File: src/rtl/mips_pkg.sv
// Shared datapath types for the register-file writeback path.
package mips_pkg;

    localparam int unsigned REG_ADDR_W = 5;
    localparam int unsigned NUM_REGS   = 32;
    localparam int unsigned DATA_W     = 32;
    localparam int unsigned CNT_W      = 16;

    typedef logic [REG_ADDR_W-1:0] reg_addr_t;

    // One writeback payload: destination register and the value to write.
    typedef struct packed {
        reg_addr_t         addr;
        logic [DATA_W-1:0] data;
    } wb_req_t;

endpackage

File: src/rtl/rr_arbiter.sv
// Round-robin arbiter: one-hot grant searching upward from a rotating pointer.
// The pointer moves past the winner only when the caller reports a transfer.
module rr_arbiter #(
    parameter int unsigned N = 2
) (
    input  logic         clk,
    input  logic         reset,
    input  logic [N-1:0] req,
    input  logic         advance,
    output logic [N-1:0] grant
);

    localparam int unsigned PTR_W = (N > 1) ? $clog2(N) : 1;

    logic [PTR_W-1:0] r_ptr;
    logic [PTR_W-1:0] w_ptr_next;
    logic [PTR_W-1:0] w_win;
    logic [N-1:0]     w_grant;
    logic             w_found;
    int unsigned      w_idx;

    // Scan p, p+1, .. mod N; first requesting index wins. Nothing is granted in reset.
    always_comb begin
        w_grant    = '0;
        w_win      = '0;
        w_found    = 1'b0;
        w_idx      = 0;
        w_ptr_next = r_ptr;
        for (int unsigned off = 0; off < N; off++) begin
            w_idx = 32'(r_ptr) + off;
            if (w_idx >= N) begin
                w_idx = w_idx - N;
            end
            if (!reset && !w_found && req[PTR_W'(w_idx)]) begin
                w_found                = 1'b1;
                w_grant[PTR_W'(w_idx)] = 1'b1;
                w_win                  = PTR_W'(w_idx);
            end
        end
        if (w_found) begin
            w_ptr_next = (32'(w_win) == N - 1) ? '0 : w_win + PTR_W'(1);
        end
    end

    // Pointer register: moves to winner+1 on an accepted transfer, else holds.
    always_ff @(posedge clk) begin
        if (reset) begin
            r_ptr <= '0;
        end else if (advance && w_found) begin
            r_ptr <= w_ptr_next;
        end
    end

    assign grant = w_grant;

endmodule

File: src/rtl/regfile_wb_arbiter.sv
// Register-file write-port controller: arbitrates writeback requesters onto the
// single write-select decoder, registers the winner one cycle, filters writes to
// register 0, applies flush gating and counts committed writes.
module regfile_wb_arbiter #(
    parameter int unsigned NREQ   = 2,
    parameter int unsigned DATA_W = 32,
    parameter int unsigned ADDR_W = 5
) (
    input  logic                     clk,
    input  logic                     reset,
    input  logic [NREQ-1:0]          req_valid,
    input  logic [NREQ*ADDR_W-1:0]   req_addr,
    input  logic [NREQ*DATA_W-1:0]   req_data,
    output logic [NREQ-1:0]          req_ready,
    input  logic                     flush,
    output logic [ADDR_W-1:0]        Sel,
    output logic                     wr_en,
    output logic [DATA_W-1:0]        wr_data,
    output logic [15:0]              grant_cnt
);

    import mips_pkg::*;

    localparam int unsigned PKG_DW = mips_pkg::DATA_W;

    logic [NREQ-1:0]   w_grant;
    logic              w_accept;
    logic              w_commit_next;
    logic              w_wr_en;
    wb_req_t           w_win;

    logic [ADDR_W-1:0] r_sel;
    logic [DATA_W-1:0] r_wr_data;
    logic              r_wr_en;
    logic [CNT_W-1:0]  r_grant_cnt;

    rr_arbiter #(
        .N (NREQ)
    ) u_rr (
        .clk     (clk),
        .reset   (reset),
        .req     (req_valid),
        .advance (w_accept),
        .grant   (w_grant)
    );

    // Select the granted requester's payload (grant is one-hot or zero).
    always_comb begin
        w_win = '0;
        for (int i = 0; i < NREQ; i++) begin
            if (w_grant[i]) begin
                w_win.addr = REG_ADDR_W'(req_addr[i*ADDR_W +: ADDR_W]);
                w_win.data = PKG_DW'(req_data[i*DATA_W +: DATA_W]);
            end
        end
    end

    // Accepted transfer commits next cycle unless it targets r0 or is flushed now.
    assign w_accept      = |(w_grant & req_valid);
    assign w_commit_next = w_accept && (w_win.addr != '0) && !flush;
    // Flush also drops the write currently presented to the decoder.
    assign w_wr_en       = r_wr_en && !flush;

    // Output stage: capture winner, cancel on reset, saturating commit counter.
    always_ff @(posedge clk) begin
        if (reset) begin
            r_sel       <= '0;
            r_wr_data   <= '0;
            r_wr_en     <= 1'b0;
            r_grant_cnt <= '0;
        end else begin
            r_wr_en <= w_commit_next;
            if (w_accept) begin
                r_sel     <= ADDR_W'(w_win.addr);
                r_wr_data <= DATA_W'(w_win.data);
            end
            if (w_wr_en && (r_grant_cnt != {CNT_W{1'b1}})) begin
                r_grant_cnt <= r_grant_cnt + CNT_W'(1);
            end
        end
    end

    assign req_ready = w_grant;
    assign Sel       = r_sel;
    assign wr_en     = w_wr_en;
    assign wr_data   = r_wr_data;
    assign grant_cnt = 16'(r_grant_cnt);

endmodule

File: config.mk
export PLATFORM = asap7
export DESIGN_NAME = regfile_wb_arbiter
export DESIGN_NICKNAME = d
export VERILOG_FILES = /design/src/rtl/mips_pkg.sv /design/src/rtl/rr_arbiter.sv /design/src/rtl/regfile_wb_arbiter.sv
export SDC_FILE = /design/constraint.sdc
export NUM_CORES = 1
export LEC_CHECK = 0
export ABC_CLOCK_PERIOD_IN_PS = 1180
export BUFFER_PORTS_ARGS = -buffer_cell BUFx2_ASAP7_75t_R
export CORE_ASPECT_RATIO = 1.4
export CORE_MARGIN = 2
export CORE_UTILIZATION = 53
export CORNER = WC
export CTS_CLUSTER_SIZE = 16
export DETAILED_ROUTE_END_ITERATION = 10
export HOLD_SLACK_MARGIN = 10.0
export PLACE_DENSITY = 0.91
export SLEW_MARGIN = 10
export SYNTH_ARGS = -nofsm -noshare
export SYNTH_HDL_FRONTEND = slang
export SYNTH_SLANG_ARGS = --single-unit
File: constraint.sdc
# times in ps, capacitances in fF
create_clock -name clk -period 1180 [get_ports clk]
set_clock_uncertainty 15 [all_clocks]
set_input_delay 59 -clock clk [delete_from_list [all_inputs] [get_ports clk]]
set_output_delay 59 -clock clk [all_outputs]
set_load 2 [all_outputs]
File: asap7_excerpts/config.mk
# Excerpt of asap7/config.mk
# The design's config.mk overrides what is set with ?=.
export DONT_USE_CELLS          = *x1p*_ASAP7* *xp*_ASAP7*
export DONT_USE_CELLS          += SDF* ICG*
export MIN_ROUTING_LAYER       ?= M2
export MIN_CLK_ROUTING_LAYER   ?= M4
export MAX_ROUTING_LAYER       ?= M7
File: asap7_excerpts/tech.lef
# Excerpt of asap7/lef/asap7_tech_1x_201209.lef
LAYER M2
  TYPE ROUTING ;
  DIRECTION HORIZONTAL ;
  WIDTH 0.018 ;
  PITCH 0.045 0.036 ;
END M2
LAYER M3
  TYPE ROUTING ;
  DIRECTION VERTICAL ;
  PITCH 0.036 ;
  WIDTH 0.018 ;
END M3
LAYER M4
  TYPE ROUTING ;
  DIRECTION HORIZONTAL ;
  PITCH 0.048 ;
  WIDTH 0.024 ;
END M4
LAYER M5
  TYPE ROUTING ;
  DIRECTION VERTICAL ;
  PITCH 0.048 ;
  WIDTH 0.024 ;
END M5
LAYER M6
  TYPE ROUTING ;
  DIRECTION HORIZONTAL ;
  PITCH 0.064 ;
  WIDTH 0.032 ;
END M6
LAYER M7
  TYPE ROUTING ;
  DIRECTION VERTICAL ;
  PITCH 0.064 ;
  WIDTH 0.032 ;
  TYPE ROUTING ;
  DIRECTION VERTICAL ;
END M7
# Excerpt of asap7/lef/asap7sc7p5t_28_R_1x_220121a.lef
SITE asap7sc7p5t
  CLASS CORE ;
  SIZE 0.054 BY 0.270 ;
END asap7sc7p5t
File: asap7_excerpts/setRC.tcl
# Excerpt of asap7/setRC.tcl
# Resistance in kohm and capacitance in fF, per um of wire. Final timing uses extracted values instead.
set_layer_rc -layer M2 -resistance 4.62311E-02 -capacitance 1.84542E-01
set_layer_rc -layer M3 -resistance 3.63251E-02 -capacitance 1.53955E-01
set_layer_rc -layer M4 -resistance 2.03083E-02 -capacitance 1.89434E-01
set_layer_rc -layer M5 -resistance 1.93005E-02 -capacitance 1.71593E-01
set_layer_rc -layer M6 -resistance 1.18619E-02 -capacitance 1.76146E-01
set_layer_rc -layer M7 -resistance 1.25311E-02 -capacitance 1.47030E-01
set_wire_rc -signal -resistance 3.23151E-02 -capacitance 1.73323E-01
set_wire_rc -clock -resistance 5.13971E-02 -capacitance 1.44549E-01
File: asap7_excerpts/cells.lib
/* Excerpt of the cell library that the flow read, with its values unchanged. Cells: for some kinds
   of gate, the type with the most total area after synthesis of run 1. It also covers part of the
   worst setup path after layout of run 1. Some of that path's arcs have their delay table, with
   only the index points near the path's slews and loads. The other tables are samples, cut to their
   first index points. All files have the units and conditions of the first. Everything else is left
   out. */
/* asap7/lib/NLDM/asap7sc7p5t_AO_RVT_SS_nldm_211120.lib.gz */
library (asap7sc7p5t_AO_RVT_SS_nldm_211120) {
  delay_model : table_lookup;
  capacitive_load_unit (1,ff);
  leakage_power_unit : "1pW";
  time_unit : "1ps";
  voltage_unit : "1V";
  nom_temperature : 100;
  nom_voltage : 0.63;
  operating_conditions (PVT_0P63V_100C) {
    process : 1;
    temperature : 100;
    voltage : 0.63;
  }
  cell (AO221x1_ASAP7_75t_R) {
    area : 0.1458;
    leakage_power () {
      value : 1552.65;
    }
    pin (Y) {
      direction : output;
      function : "(A1 * A2) + (B1 * B2) + (C)";
    }
    pin (A1) {
      direction : input;
      capacitance : 0.437155;
      rise_capacitance : 0.434319;
      fall_capacitance : 0.437155;
    }
    pin (A2) {
      direction : input;
      capacitance : 0.404668;
      rise_capacitance : 0.403759;
      fall_capacitance : 0.404668;
    }
    pin (B1) {
      direction : input;
      capacitance : 0.483656;
      rise_capacitance : 0.483545;
      fall_capacitance : 0.483656;
    }
    pin (B2) {
      direction : input;
      capacitance : 0.451061;
      rise_capacitance : 0.451061;
      fall_capacitance : 0.44697;
    }
    pin (C) {
      direction : input;
      capacitance : 0.447895;
      rise_capacitance : 0.443705;
      fall_capacitance : 0.447895;
    }
  }
}
/* asap7/lib/NLDM/asap7sc7p5t_INVBUF_RVT_SS_nldm_220122.lib.gz */
library (asap7sc7p5t_INVBUF_RVT_SS_nldm_211120) {
  lu_table_template (delay_template_7x7_x1) {
    variable_1 : input_net_transition;
    variable_2 : total_output_net_capacitance;
  }
  cell (BUFx2_ASAP7_75t_R) {
    area : 0.0729;
    pin (Y) {
      direction : output;
      function : "A";
      timing () {
        related_pin : "A";
        timing_sense : positive_unate;
        timing_type : combinational;
        cell_rise (delay_template_7x7_x1) {
          index_1 ("80, 160");
          index_2 ("1.44, 2.88, 5.76, 11.52, 23.04, 46.08");
          values ( \
            "46.8935, 52.3365, 62.1418, 80.8792, 117.768, 191.583", \
            "60.9308, 66.7068, 76.5867, 95.437, 132.318, 205.994" \
          );
        }
        cell_fall (delay_template_7x7_x1) {
          index_1 ("5, 10, 20");
          index_2 ("1.44, 2.88, 5.76");
          values ( \
            "27.6902, 32.3373, 40.2369", \
            "29.3422, 33.9744, 41.8852", \
            "32.9584, 37.607, 45.5072" \
          );
        }
      }
    }
    pin (A) {
      direction : input;
      capacitance : 0.5065;
      rise_capacitance : 0.5065;
      fall_capacitance : 0.506375;
    }
  }
  cell (INVx1_ASAP7_75t_R) {
    area : 0.04374;
    leakage_power () {
      value : 707.158;
    }
    pin (Y) {
      direction : output;
      function : "!A";
    }
    pin (A) {
      direction : input;
      capacitance : 0.578766;
      rise_capacitance : 0.578766;
      fall_capacitance : 0.578112;
    }
  }
  cell (INVx2_ASAP7_75t_R) {
    area : 0.05832;
    pin (Y) {
      direction : output;
      function : "!A";
      timing () {
        related_pin : "A";
        timing_sense : negative_unate;
        timing_type : combinational;
        cell_rise (delay_template_7x7_x1) {
          index_1 ("20, 40");
          index_2 ("11.52, 23.04");
          values ( \
            "47.0249, 83.9176", \
            "54.5015, 91.3986" \
          );
        }
      }
    }
    pin (A) {
      direction : input;
      capacitance : 1.10936;
      rise_capacitance : 1.10936;
      fall_capacitance : 1.10765;
    }
  }
}
/* asap7/lib/NLDM/asap7sc7p5t_SEQ_RVT_SS_nldm_220123.lib */
library (asap7sc7p5t_SEQ_RVT_SS_nldm_220123) {
  power_lut_template (passive_power_template_7x1) {
    variable_1 : input_transition_time;
  }
  cell (DFFHQNx1_ASAP7_75t_R) {
    area : 0.2916;
    leakage_power () {
      value : 3148.24;
    }
    pin (QN) {
      direction : output;
      function : "IQN";
    }
    pin (CLK) {
      direction : input;
      capacitance : 0.446638;
      rise_capacitance : 0.446567;
      fall_capacitance : 0.446638;
      internal_power () {
        when : "(!D * !QN)";
        fall_power (passive_power_template_7x1) {
          index_1 ("5, 10, 20");
          values ( \
            "0.451302, 0.449199, 0.445102" \
          );
        }
      }
    }
    pin (D) {
      direction : input;
      capacitance : 0.524726;
      rise_capacitance : 0.524726;
      fall_capacitance : 0.518657;
    }
    ff (IQN,IQNN) {
      clocked_on : "CLK";
      next_state : "!D";
    }
  }
}
/* asap7/lib/NLDM/asap7sc7p5t_SIMPLE_RVT_SS_nldm_211120.lib.gz */
library (asap7sc7p5t_SIMPLE_RVT_SS_nldm_211120) {
  lu_table_template (delay_template_7x7_x1) {
    variable_1 : input_net_transition;
    variable_2 : total_output_net_capacitance;
  }
  cell (AND3x1_ASAP7_75t_R) {
    area : 0.08748;
    leakage_power () {
      value : 1507.8;
    }
    pin (Y) {
      direction : output;
      function : "(A * B * C)";
      timing () {
        related_pin : "B";
        timing_sense : positive_unate;
        timing_type : combinational;
        cell_rise (delay_template_7x7_x1) {
          index_1 ("80, 160");
          index_2 ("2.88, 5.76, 11.52");
          values ( \
            "66.2877, 85.4191, 122.484", \
            "78.0918, 97.4716, 134.817" \
          );
        }
      }
    }
    pin (A) {
      direction : input;
      capacitance : 0.548668;
      rise_capacitance : 0.547046;
      fall_capacitance : 0.548668;
    }
    pin (B) {
      direction : input;
      capacitance : 0.511133;
      rise_capacitance : 0.511133;
      fall_capacitance : 0.501984;
    }
    pin (C) {
      direction : input;
      capacitance : 0.510343;
      rise_capacitance : 0.510343;
      fall_capacitance : 0.499426;
    }
  }
  cell (NAND2x1_ASAP7_75t_R) {
    area : 0.08748;
    leakage_power () {
      value : 1019.9;
    }
    pin (Y) {
      direction : output;
      function : "(!A) + (!B)";
    }
    pin (A) {
      direction : input;
      capacitance : 0.924899;
      rise_capacitance : 0.924899;
      fall_capacitance : 0.89242;
    }
    pin (B) {
      direction : input;
      capacitance : 0.924444;
      rise_capacitance : 0.924352;
      fall_capacitance : 0.924444;
    }
  }
}
# Word-level counts from Yosys, hierarchy flattened
# Cells that the tools add are included.
dict set report word_totals {
  word_cells 54
  register_bits 55
  input_bits 79
}
dict set report op_classes {
  n_eq_ne 1
  n_reduce_logical 16
  bitwise_logic 2
  addsub 5
  muxes 19
  magnitude_cmp 6
}
# op n
set op_table {}
lappend op_table {{2-to-1 mux 37 bit} 2}
lappend op_table {{adder 16 x 1 -> 16 bit, second input constant} 1}
lappend op_table {{!= test 16 bit, second input constant} 1}
lappend op_table {{2-to-1 mux 1 bit} 13}
lappend op_table {{logical AND 1 bit} 10}
lappend op_table {{nonzero test 5 bit} 1}
lappend op_table {{less-than comparator 1 x 2 -> 1 bit, second input constant} 2}
lappend op_table {{2-to-1 mux 2 bit} 2}
lappend op_table {{zero test 1 bit} 3}
lappend op_table {{adder 1 x 1 -> 2 bit, second input constant} 1}
lappend op_table {{bitwise AND 2 bit} 1}
lappend op_table {{demux 1 bit (select 1 bit)} 2}
lappend op_table {{>= comparator 1 bit, second input constant} 2}
lappend op_table {{>= comparator 1 x 2 -> 1 bit, second input constant} 1}
lappend op_table {{>= comparator 2 bit, second input constant} 1}
lappend op_table {{OR 2 bit} 1}
lappend op_table {{AND reduction 2 bit} 1}
lappend op_table {{OR reduction 2 bit} 1}
lappend op_table {{subtractor 1 bit, second input constant} 2}
lappend op_table {{adder 1 bit, second input constant} 1}

# Logic depth before layout (Yosys ltp)
# Gate-level depths: netlist of run 1.
dict set report logic_depth {
  ltp_word 15
  depth_mapped 6
  mapped_depth_nobuf 5
}

# Hierarchy
# A second synthesis of run 1 with hierarchy kept.
dict set report unflattened {
  hier_cells 345
  hier_area_um2 43.346
}
# module cells_each seq_area_each_um2 instances area_each_um2
set modules_own_cells {}
lappend modules_own_cells {regfile_wb_arbiter 336 15.746 1 42.195}
lappend modules_own_cells {rr_arbiter 9 0.292 1 1.152}

# Least setup slack after synthesis of run 1
# No wires, ideal clock.
dict set report synth_timing {
  kind {register to register}
  startpoint {register r_grant_cnt[2], in the netlist grant_cnt[2]}
  endpoint {register r_grant_cnt[14], in the netlist grant_cnt[14]}
  t_required_ps 1157.1
  stages_incl_launch_ff 7
  synth_period_minus_slack_ps 464.4
  setup_ps 7.9
  slack_ps 715.6
  n_path_buf 1
  arrival_time_ps 441.5
  cell_sequence {DFFHQNx1 -> OR5x2 -> OR3x2 -> OR3x1 -> OR3x1 -> OA211x2 -> BUFx6f}
}
dict set report synth_between {
  elab_chain_len 2
}
# element line_no
set synth_lines {}
lappend synth_lines {{start, declared} regfile_wb_arbiter.sv:35} ;# logic [CNT_W-1:0] r_grant_cnt;
lappend synth_lines {{start signal, assigned} regfile_wb_arbiter.sv:78} ;# r_grant_cnt <= r_grant_cnt + CNT_W'(1);
lappend synth_lines {{branches (longest 2 deep; another with adder 16 x 1 -> 16 bit)} n/a}
# Several ways; the timed one is not identified.
# A chain may end at the register's enable or synchronous reset.

# Worst setup path after layout of run 1
dict set report layout_timing {
  startpoint {input port reset}
  endpoint {output port req_ready[1]}
}
dict set report layout_between {
  elab_chain_len 7
}
# element line_no
set layout_lines {}
lappend layout_lines {{start, declared} regfile_wb_arbiter.sv:10} ;# input logic reset,
lappend layout_lines {{zero test 1 bit *} rr_arbiter.sv:34} ;# if (!reset && !w_found && req[PTR_W'(w_idx)]) begin
lappend layout_lines {{logical AND 1 bit} rr_arbiter.sv:34}
lappend layout_lines {{2-to-1 mux 1 bit} rr_arbiter.sv:34}
lappend layout_lines {{zero test 1 bit} rr_arbiter.sv:34}
lappend layout_lines {{logical AND 1 bit (2 in series)} rr_arbiter.sv:34}
lappend layout_lines {{2-to-1 mux 2 bit *} rr_arbiter.sv:34}
lappend layout_lines {{end, declared} regfile_wb_arbiter.sv:14} ;# output logic [NREQ-1:0] req_ready,
# Every way passes the cells marked *; elsewhere a longest branch is shown, timed or not.

# Use of the excerpt's cells after synthesis of run 1
# cell_type n area_um2
set synth_cells_by_type {}
lappend synth_cells_by_type {DFFHQNx1 55 16.038}
lappend synth_cells_by_type {AO221x1 32 4.666}
lappend synth_cells_by_type {AND3x1 41 3.587}
lappend synth_cells_by_type {NAND2x1 36 3.149}
lappend synth_cells_by_type {INVx1 58 2.537}
lappend synth_cells_by_type {BUFx2 20 1.458}
lappend synth_cells_by_type {{types not in the excerpt (20)} 68 7.377}
lappend synth_cells_by_type {total 310 38.812}

# Slew, load and delay along the final worst setup path of run 1
# Loads are pin plus wire capacitance. Wire resistance can move a delay away from a plain table lookup.
dict set report layout_path_start {
  kind {input to output}
  input_arrival_ps 59.0
}
# cell_type arc edges input_wire_delay_ps input_transition_ps fanout load_cap_fF cell_delay_ps
set layout_path_arcs {}
lappend layout_path_arcs {BUFx2 {A to Y} {fall to fall} 0.1 0.2 1 0.56 23.2}
lappend layout_path_arcs {BUFx2 {A to Y} {fall to fall} 0.0 10.6 1 0.58 26.8}
lappend layout_path_arcs {BUFx2 {A to Y} {fall to fall} 0.0 10.6 3 2.51 32.9}
lappend layout_path_arcs {INVx2 {A to Y} {fall to rise} 0.2 20.4 27 18.49 68.2}
lappend layout_path_arcs {BUFx2 {A to Y} {rise to rise} 2.4 141.2 28 20.16 118.4}
lappend layout_path_arcs {AND3x1 {B to Y} {rise to rise} 1.6 157.1 9 5.76 96.5}
lappend layout_path_arcs {BUFx2 {A to Y} {rise to rise} 0.9 94.6 30 18.75 104.2}
lappend layout_path_arcs {BUFx2 {A to Y} {rise to rise} 6.4 148.4 1 2.33 62.3}
dict set report layout_path_end {
  arrival_time_ps 603.3
  t_required_ps 1106.0
  slack_ps 502.7
}

==> flow_summary.json, run 1 <==
{
  "finalHoldViolCount": 0,
  "maxCapViolCount": 0,
  "whs_ps": 15.0,
  "antenna_cells": 0,
  "dpl.hpwl_um": 838,
  "status": "finished clean",
  "cts_sinks": 55,
  "drt-vias-per-instance": 6.41,
  "ant_nets": 0,
  "cts_setup_buffers": 0,
  "die_area_um2": 159,
  "cts_buffers": 5,
  "ys_types": 26,
  "min_path_type": "in -> reg",
  "cts_resized": 0,
  "start_kind": "primary input",
  "num-fill-cells": 320,
  "power.density_mw_per_mm2": 1630,
  "async_flop_share": 0,
  "relSlewSlack": 0.373,
  "setup_viol": 0,
  "max_slew.worst_pin.slew_ps": 201,
  "gp_congestion": 0.563,
  "hold_buffers": 71,
  "grt.overflow.total": 0,
  "syn_avg_cell_area_um2": 0.125,
  "seq_area_frac_synth": 0.413,
  "worstSetupPathType": "in -> out",
  "synthesis.area_um2": 38.8,
  "path_max_fanout": 30,
  "clk_pin_slew_worst_paths_ps": 71,
  "ios": 135,
  "synth_top_area_frac": 0.413,
  "htreeDepth": 2,
  "vias": 3707,
  "layout-drive-gt1-share": 0.498,
  "wl_per_cell_um": 2.07,
  "firstDrtPassIters": 4,
  "nets": 584,
  "final_common_cell": "BUFx2",
  "post-route-cell-area_um2": 55.2,
  "grt_pass1_wl_mm": 1.80,
  "synth_fp_nets": 389,
  "synthCells": 310,
  "drc": 0,
  "reg2reg_depth": 6,
  "clk_latency_ps": 89,
  "synthFlopType": "DFFHQNx1",
  "finalSetupTns_ps": 0,
  "final_cell_mix": "BUFx2 (215), INVx1 (57), DFFHQNx1 (55), AND3x1 (41), NAND2x1 (36)",
  "io_buffers": 134,
  "clk_path_buf_depth": 2,
  "cp-end-kind": "output port",
  "grt_pass1_vias": 3552,
  "power_w": 0.0000899,
  "cp.required_ps": 1106,
  "die_height_um": 14.1,
  "drt_iter0_drc": 107,
  "root_buffer": "BUFx2",
  "area_growth_pct": 42.1,
  "core_um2": 69.3,
  "ys_ff_latch": 55,
  "start_util": 0.560,
  "rsz0062_at_grt": "no",
  "maxSlewViolCount": 0,
  "yosysTopAreaCell": "DFFHQNx1",
  "rows": 36,
  "cts_tree": "done",
  "grt_usage": 0.0881,
  "vdd_ir_drop_max_mv": 0.527,
  "ys_warn_count": 1,
  "fin_crit_ps": 677,
  "cp.arrival_ps": 603,
  "grt_max_degree": 70,
  "fmax_ghz": 1.48,
  "drt_wl_total_mm": 1.20,
  "placed_cell_area_um2": 49.2,
  "synthTopCellsByArea": "DFFHQNx1 (41%), AO221x1 (12%), AND3x1 (9.2%)",
  "hold_depth": 3,
  "die_x_um": 11.2,
  "fin_crit_sh": 0.574,
  "leakage_nw": 652
}
## synthesized netlist by cell type (all sizes together), types with 2 or more instances
library cell / count
AO221: 32
NAND2: 36
OA211: 3
OR3: 8
BUF: 22
AND2: 9
AO22: 5
NOR2: 5
OAI21: 5
OR2: 6
OR4: 4
AND3: 41
OR5: 2
INV: 58
AO21: 4
NOR3: 2
DFFHQN: 55
OA21: 7
XNOR2: 4
## cell families after synthesis
kind of cell	count (synthesis)	synth area share
and+or+nand+nor	113	0.263
buffers and inverters	80	0.111
AOI/OAI and AO/OA	58	0.196
DFF	55	0.413
xor gates and xnor gates	4	0.0165
## critical path, stage by stage
cell and delay [ps]:
BUFx2 23, BUFx2 27, BUFx2 33, INVx2 68
BUFx2 118, AND3x1 96, BUFx2 104, BUFx2 62
## routing by layer
metal,track usage,wire length [µm],up-vias
M2,0.170,367,1834
M1,-,-,1435
M5,0.0375,95,0
M4,0.0403,174,82
M6,0,0,0
M3,0.182,560,356
M7,0,0,-
## worst paths after layout
kind	endpoint	slack, ps	startpoint
hold reg to reg	grant_cnt[12]	71	grant_cnt[12]
hold / removal	Sel[1]	15	req_addr[6]
setup reg to reg	wr_data[24]	685	u_rr.r_ptr
setup / recovery	req_ready[1]	503	reset
## flip-flops by register name (all words and copies together), names as in the netlist
name,flops
Sel,5
r_wr_en,1
wr_data,32
grant_cnt,16
u_rr.r_ptr,1
## final cells by class
type                    instances  area, µm²  share of cell area
clock buffers                   7      0.554              0.0100
well taps                      72       2.10              0.0381
inverters                      58       2.55              0.0463
flip-flops and latches         55       16.0               0.291
repair buffers                210       15.4               0.278
multi-input cells             175       18.5               0.335
clock inverters                 1      0.102             0.00185
## metrics by stage
| step | worst slack [ps] | instances | utilization |
|---|---|---|---|
| after floorplan | 716 | 310 | - |
| after global placement | 524 | 497 | 0.710 |
| after detailed placement | 509 | 497 | 0.710 |
| after CTS | 505 | 576 | 0.794 |
| after global routing | 475 | 578 | 0.796 |
| final | 503 | 578 | 0.796 |
## power breakdown
part	switching [W]	leakage [nW]	total [W]	internal (W)
logic	0.00000986	495	0.0000228	0.0000125
registers	0.00000151	148	0.0000477	0.0000460
clock network	0.0000136	9.31	0.0000194	0.00000578
(Power assumes the default switching activity.)
==> run 2, diff against run 1 <==
--- a/config.mk
+++ b/config.mk
@@ -5,16 +5,16 @@
 export SDC_FILE = /design/constraint.sdc
 export NUM_CORES = 1
 export LEC_CHECK = 0
-export ABC_CLOCK_PERIOD_IN_PS = 1180
+export ABC_CLOCK_PERIOD_IN_PS = 620
 export BUFFER_PORTS_ARGS = -buffer_cell BUFx2_ASAP7_75t_R
 export CORE_ASPECT_RATIO = 1.4
 export CORE_MARGIN = 2
-export CORE_UTILIZATION = 53
+export CORE_UTILIZATION = 44
 export CORNER = WC
 export CTS_CLUSTER_SIZE = 16
 export DETAILED_ROUTE_END_ITERATION = 10
 export HOLD_SLACK_MARGIN = 10.0
-export PLACE_DENSITY = 0.91
+export PLACE_DENSITY = 0.82
 export SLEW_MARGIN = 10
 export SYNTH_ARGS = -nofsm -noshare
 export SYNTH_HDL_FRONTEND = slang
==> constraint.sdc (replaced) <==
# times in ps, capacitances in fF
create_clock -name clk -period 620 [get_ports clk]
set_clock_uncertainty 15 [all_clocks]
set_input_delay 31 -clock clk [delete_from_list [all_inputs] [get_ports clk]]
set_output_delay 31 -clock clk [all_outputs]
set_load 2 [all_outputs]
==> run 2 against run 1 <==
  * Global-route usage decreased by 1.2 points
  * Count of clock-buffer cells in the layout decreased by 1
  * Combinational power increased by 91%
  * Die area increased by 14%
  * Core utilization decreased by 14 points
  * Non-clock buffer count increased by 11
  * Cell count increased by 3.1%
  * Wire length decreased by 3.9%
  * Largest power group unchanged
  * Sequential power increased by 90%
==> flow_summary.json, run 2 (same netlist as run 1, synthesis figures left out) <==
{
  "status": "finished clean",
  "nets": 595,
  "maxCapViolCount": 0,
  "ios": 135,
  "firstDrtPassIters": 4,
  "cp.required_ps": 574,
  "hold_buffers": 82,
  "cts_sinks": 55,
  "final_cell_mix": "BUFx2 (220), INVx1 (57), DFFHQNx1 (55), AND3x1 (41), NAND2x1 (36)",
  "area_growth_pct": 44.8,
  "finalHoldViolCount": 0,
  "vdd_ir_drop_max_mv": 1.24,
  "antenna_cells": 0,
  "final.setup.worst_slack_ps": 138,
  "rows": 40,
  "start_kind": "flop",
  "largest_reg_flops": 32,
  "path_cells": "NAND2x1, AND3x1, BUFx5, BUFx2",
  "finalSetupTns_ps": 0,
  "layout-drive-gt1-share": 0.508,
  "core_um2": 85.1,
  "relSlewSlack": 0.328,
  "htreeDepth": 2,
  "whs_ps": 14.7,
  "clk_latency_ps": 85,
  "clk_pin_slew_worst_paths_ps": 44,
  "cp.arrival_ps": 436,
  "max_slew.worst_pin.slew_ps": 215,
  "critical-path-max-stage-delay_ps": 95,
  "drc": 0,
  "drt-vias-per-instance": 6.11,
  "leakage_nw": 669,
  "drt_wl_total_mm": 1.15,
  "grt_pass1_vias": 3591,
  "gp_congestion": 0.573,
  "dpl.hpwl_um": 829,
  "io_buffers": 134,
  "cts_setup_buffers": 0,
  "root_buffer": "BUFx4",
  "wl_per_cell_um": 1.93,
  "cp-startpoint": "u_rr.r_ptr",
  "fmax_ghz": 2.08,
  "die_x_um": 11.9,
  "timing.rr.start": "grant_cnt[2]",
  "min_path_type": "in -> reg",
  "pre_cts_ws_ps": 123,
  "setup_viol": 0,
  "grt_usage": 0.0761,
  "dr_wl_m4_um": 134,
  "rsz0062_at_grt": "no",
  "start_util": 0.456,
  "final_common_cell": "BUFx2",
  "die_height_um": 15.1,
  "cts_tree": "done",
  "cp-end-kind": "output port",
  "post-route-util": 0.660,
  "m2_length_um": 342,
  "maxSlewViolCount": 0,
  "grt_max_degree": 49,
  "cts_resized": 0,
  "ant_nets": 0,
  "grt.overflow.total": 0,
  "grt_pass1_wl_mm": 1.76,
  "clk_path_buf_depth": 2,
  "power.density_mw_per_mm2": 3060,
  "die_area_um2": 180,
  "path_max_fanout": 27,
  "worstSetupPathType": "reg -> out",
  "drt_iter0_drc": 204,
  "fin_crit_sh": 0.777,
  "cts_buffers": 5,
  "dr_wl_m3_um": 567,
  "crit_path_top_delay_cell": "DFFHQNx1",
  "fin_crit_ps": 482,
  "vias": 3644,
  "min-delay-start": "req_data[20]"
}
==> run 2: layout make-up <==
cell class | count | area (µm²)
clock buffer | 6 | 0.583
clock inverter | 1 | 0.0729
fill | 441 | 28.9
inverter | 58 | 2.55
multi-input combinational | 175 | 18.5
sequential | 55 | 16.0
tap | 80 | 2.33
timing repair buffer | 221 | 16.2
==> run 2: path summary, 6_finish.rpt <==
check | end | slack, ps | cells after the start
hold / removal | wr_data[20] | 15 | 4
setup / recovery | req_ready[1] | 138 | 4
hold reg to reg | grant_cnt[12] | 76 | 1
setup reg to reg | grant_cnt[9] | 144 | 5
==> run 2: where the power goes <==
group	total, W	leakage [nW]	internal, W	switching (W)
sequential	0.0000904	148	0.0000874	0.00000281
clock	0.0000379	10.3	0.0000133	0.0000246
combinational	0.0000435	511	0.0000245	0.0000185
==> run 2: layer usage <==
metal | up-vias | track usage | share of wire
M1 | 1456 | - | -
M2 | 1836 | 0.132 | 0.30
M3 | 264 | 0.158 | 0.49
M4 | 88 | 0.0380 | 0.12
M5 | 0 | 0.0434 | 0.092
M6 | 0 | 0 | 0
M7 | - | 0 | 0
==> run 2: worst max-delay path, delay by kind of cell, from the launching register on <==
kind          cells  cell delay [ps]
flops             1               95
simple gates      2              120
buf+inv           2              129
==> run 2: stage by stage <==
stage          instance area (µm²)  std cells  power [W]
2_1_floorplan                 38.8        310   0.000115
3_3_place_gp                  49.5        506   0.000128
3_5_place_dp                  49.5        506   0.000129
4_1_cts                       56.1        595   0.000172
5_1_grt                       56.2        596   0.000177
6_report                      56.2        596   0.000172
==> run 3, diff against run 2 <==
--- a/config.mk
+++ b/config.mk
@@ -5,7 +5,7 @@
 export SDC_FILE = /design/constraint.sdc
 export NUM_CORES = 1
 export LEC_CHECK = 0
-export ABC_CLOCK_PERIOD_IN_PS = 620
+export ABC_CLOCK_PERIOD_IN_PS = 410
 export BUFFER_PORTS_ARGS = -buffer_cell BUFx2_ASAP7_75t_R
 export CORE_ASPECT_RATIO = 1.4
 export CORE_MARGIN = 2
==> constraint.sdc (replaced) <==
# times in ps, capacitances in fF
create_clock -name clk -period 410 [get_ports clk]
set_clock_uncertainty 15 [all_clocks]
set_input_delay 20.5 -clock clk [delete_from_list [all_inputs] [get_ports clk]]
set_output_delay 20.5 -clock clk [all_outputs]
set_load 2 [all_outputs]
==> run 3 against run 2 <==
  * The run now ends with setup timing unresolved
  * Sequential share of layout area down 3.4 points
  * Sequential power increased by 50%
  * Worst setup slack lost 160 ps
  * Cell count up 17%
  * Die area is the same
  * Sequential cell count unchanged
  * Total power up 64%
  * Via count rose by 17%
  * Register-to-register slack worse by 170 ps
  * First-iteration DRC count decreased by 29%
==> flow_summary.json, run 3 (same netlist as run 1, synthesis figures left out) <==
{
  "clk_latency_ps": 86,
  "fin_crit_ps": 434,
  "min_path_type": "in -> reg",
  "power_w": 0.000281,
  "dr_wl_m3_um": 704,
  "grt.overflow.total": 0,
  "grt_pass1_vias": 3921,
  "max_slew.worst_pin.slew_ps": 159,
  "register_area_um2": 16.0,
  "grt_max_degree": 43,
  "cpLargestDelayFamily": "simple AND/OR/NAND/NOR gates",
  "rows": 40,
  "critical-path-max-stage-delay_ps": 93,
  "vias": 4250,
  "maxSlewViolCount": 0,
  "path_cells": "OR5x2, OR3x2, OR4x2, XNOR2x2, AND2x2",
  "final_common_cell": "BUFx2",
  "htreeDepth": 2,
  "final_cell_mix": "BUFx2 (314), INVx1 (57), DFFHQNx1 (55), AND3x1 (40), NAND2x1 (36)",
  "grt_pass1_wl_mm": 1.91,
  "maxCapViolCount": 0,
  "cp.required_ps": 460,
  "finalHoldViolCount": 0,
  "cp-end-kind": "flop",
  "cts_tree": "done",
  "drt-vias-per-instance": 6.12,
  "firstDrtPassIters": 6,
  "drt_iter0_drc": 145,
  "status": "finished, violations left",
  "gp_congestion": 0.564,
  "die_area_um2": 180,
  "root_buffer": "BUFx4",
  "ios": 135,
  "grt_usage": 0.0819,
  "final.setup.worst_slack_ps": -23.6,
  "cp-startpoint": "grant_cnt[0]",
  "cts_sinks": 55,
  "num-fill-cells": 379,
  "dpl.hpwl_um": 842,
  "dr_wl_m4_um": 183,
  "die_height_um": 15.1,
  "m2_length_um": 395,
  "crit_path_top_delay_cell": "OR5x2",
  "area_growth_pct": 64.6,
  "clk_path_buf_depth": 2,
  "power.density_mw_per_mm2": 4400,
  "relSlewSlack": 0.503,
  "vdd_ir_drop_max_mv": 2.22,
  "clk_pin_slew_worst_paths_ps": 47,
  "worstSetupPathType": "reg -> reg",
  "ant_nets": 0,
  "nets": 693,
  "largest_reg_flops": 32,
  "wl_per_cell_um": 1.97,
  "antenna_cells": 0,
  "io_buffers": 134,
  "violations": "setup timing",
  "multi_input_area_um2": 18.6,
  "fmax_ghz": 2.31,
  "fin_crit_sh": 1.06,
  "path_max_fanout": 5,
  "start_util": 0.456,
  "setup_viol": 5,
  "cts_buffers": 5,
  "leakage_nw": 791,
  "path_buf_inv": 0,
  "min-delay-start": "req_data[30]",
  "core_um2": 85.1,
  "start_kind": "flop",
  "drc": 0,
  "cp.arrival_ps": 484,
  "drt_wl_total_mm": 1.37,
  "layout-drive-gt1-share": 0.589,
  "post-route-util": 0.750,
  "die_x_um": 11.9,
  "rsz0062_at_grt": "yes",
  "timing.rr.start": "grant_cnt[0]"
}
## run 3: stage by stage
stage	hold slack (ps)	setup WS, ps	instances	setup TNS [ps]	area, µm²
after global placement	44.2	-17.3	531	-26.5	51.4
after CTS	-22.2	-21.9	650	-61.4	60.4
final	13.5	-23.6	695	-72.8	63.9
after global routing	10.6	-32.4	695	-135	63.9
after detailed placement	44.9	-22.7	531	-50.4	51.4
after floorplan	-1.50	-52.7	310	-148	38.8
## run 3: final cells by class
cell class	count	share of cell area
clock inverter	1	0.00114
tap	80	0.0365
timing repair buffer	319	0.367
multi-input combinational	175	0.291
inverter	58	0.0399
clock buffer	7	0.0130
sequential	55	0.251
## run 3: worst min-delay path: stages
cell     delay [ps]
BUFx2            24
BUFx2            27
AO221x1          42
AND3x1           25
## run 3: report_power, final
group	total (W)	switching [W]	internal (W)
logic	0.0000770	0.0000323	0.0000440
clock network	0.0000678	0.0000381	0.0000296
registers	0.000136	0.00000413	0.000132
## run 3: routing by layer
| layer | global-route usage | share of wire | vias up |
|---|---|---|---|
| M1 | - | - | 1653 |
| M2 | 0.153 | 0.29 | 2101 |
| M3 | 0.181 | 0.51 | 396 |
| M4 | 0.0328 | 0.13 | 100 |
| M5 | 0.0286 | 0.064 | 0 |
| M6 | 0 | 0 | 0 |
| M7 | 0 | 0 | - |
## run 3: worst paths after layout
| check | to | slack (ps) | cells after the start |
|---|---|---|---|
| min | wr_data[30] | 13 | 4 |
| min reg2reg | wr_data[20] | 82 | 2 |
| max | grant_cnt[9] | -24 | 5 |
| max reg2reg | grant_cnt[9] | -24 | 5 |
## run 3: repair_timing
action	4_1_cts	5_1_grt
setup buffers	0	1
setup endpoints to repair	7	12
resized for setup	5	3
hold endpoints to repair	42	31
pin swaps	5	0
hold buffers	111	43
gates cloned	0	1
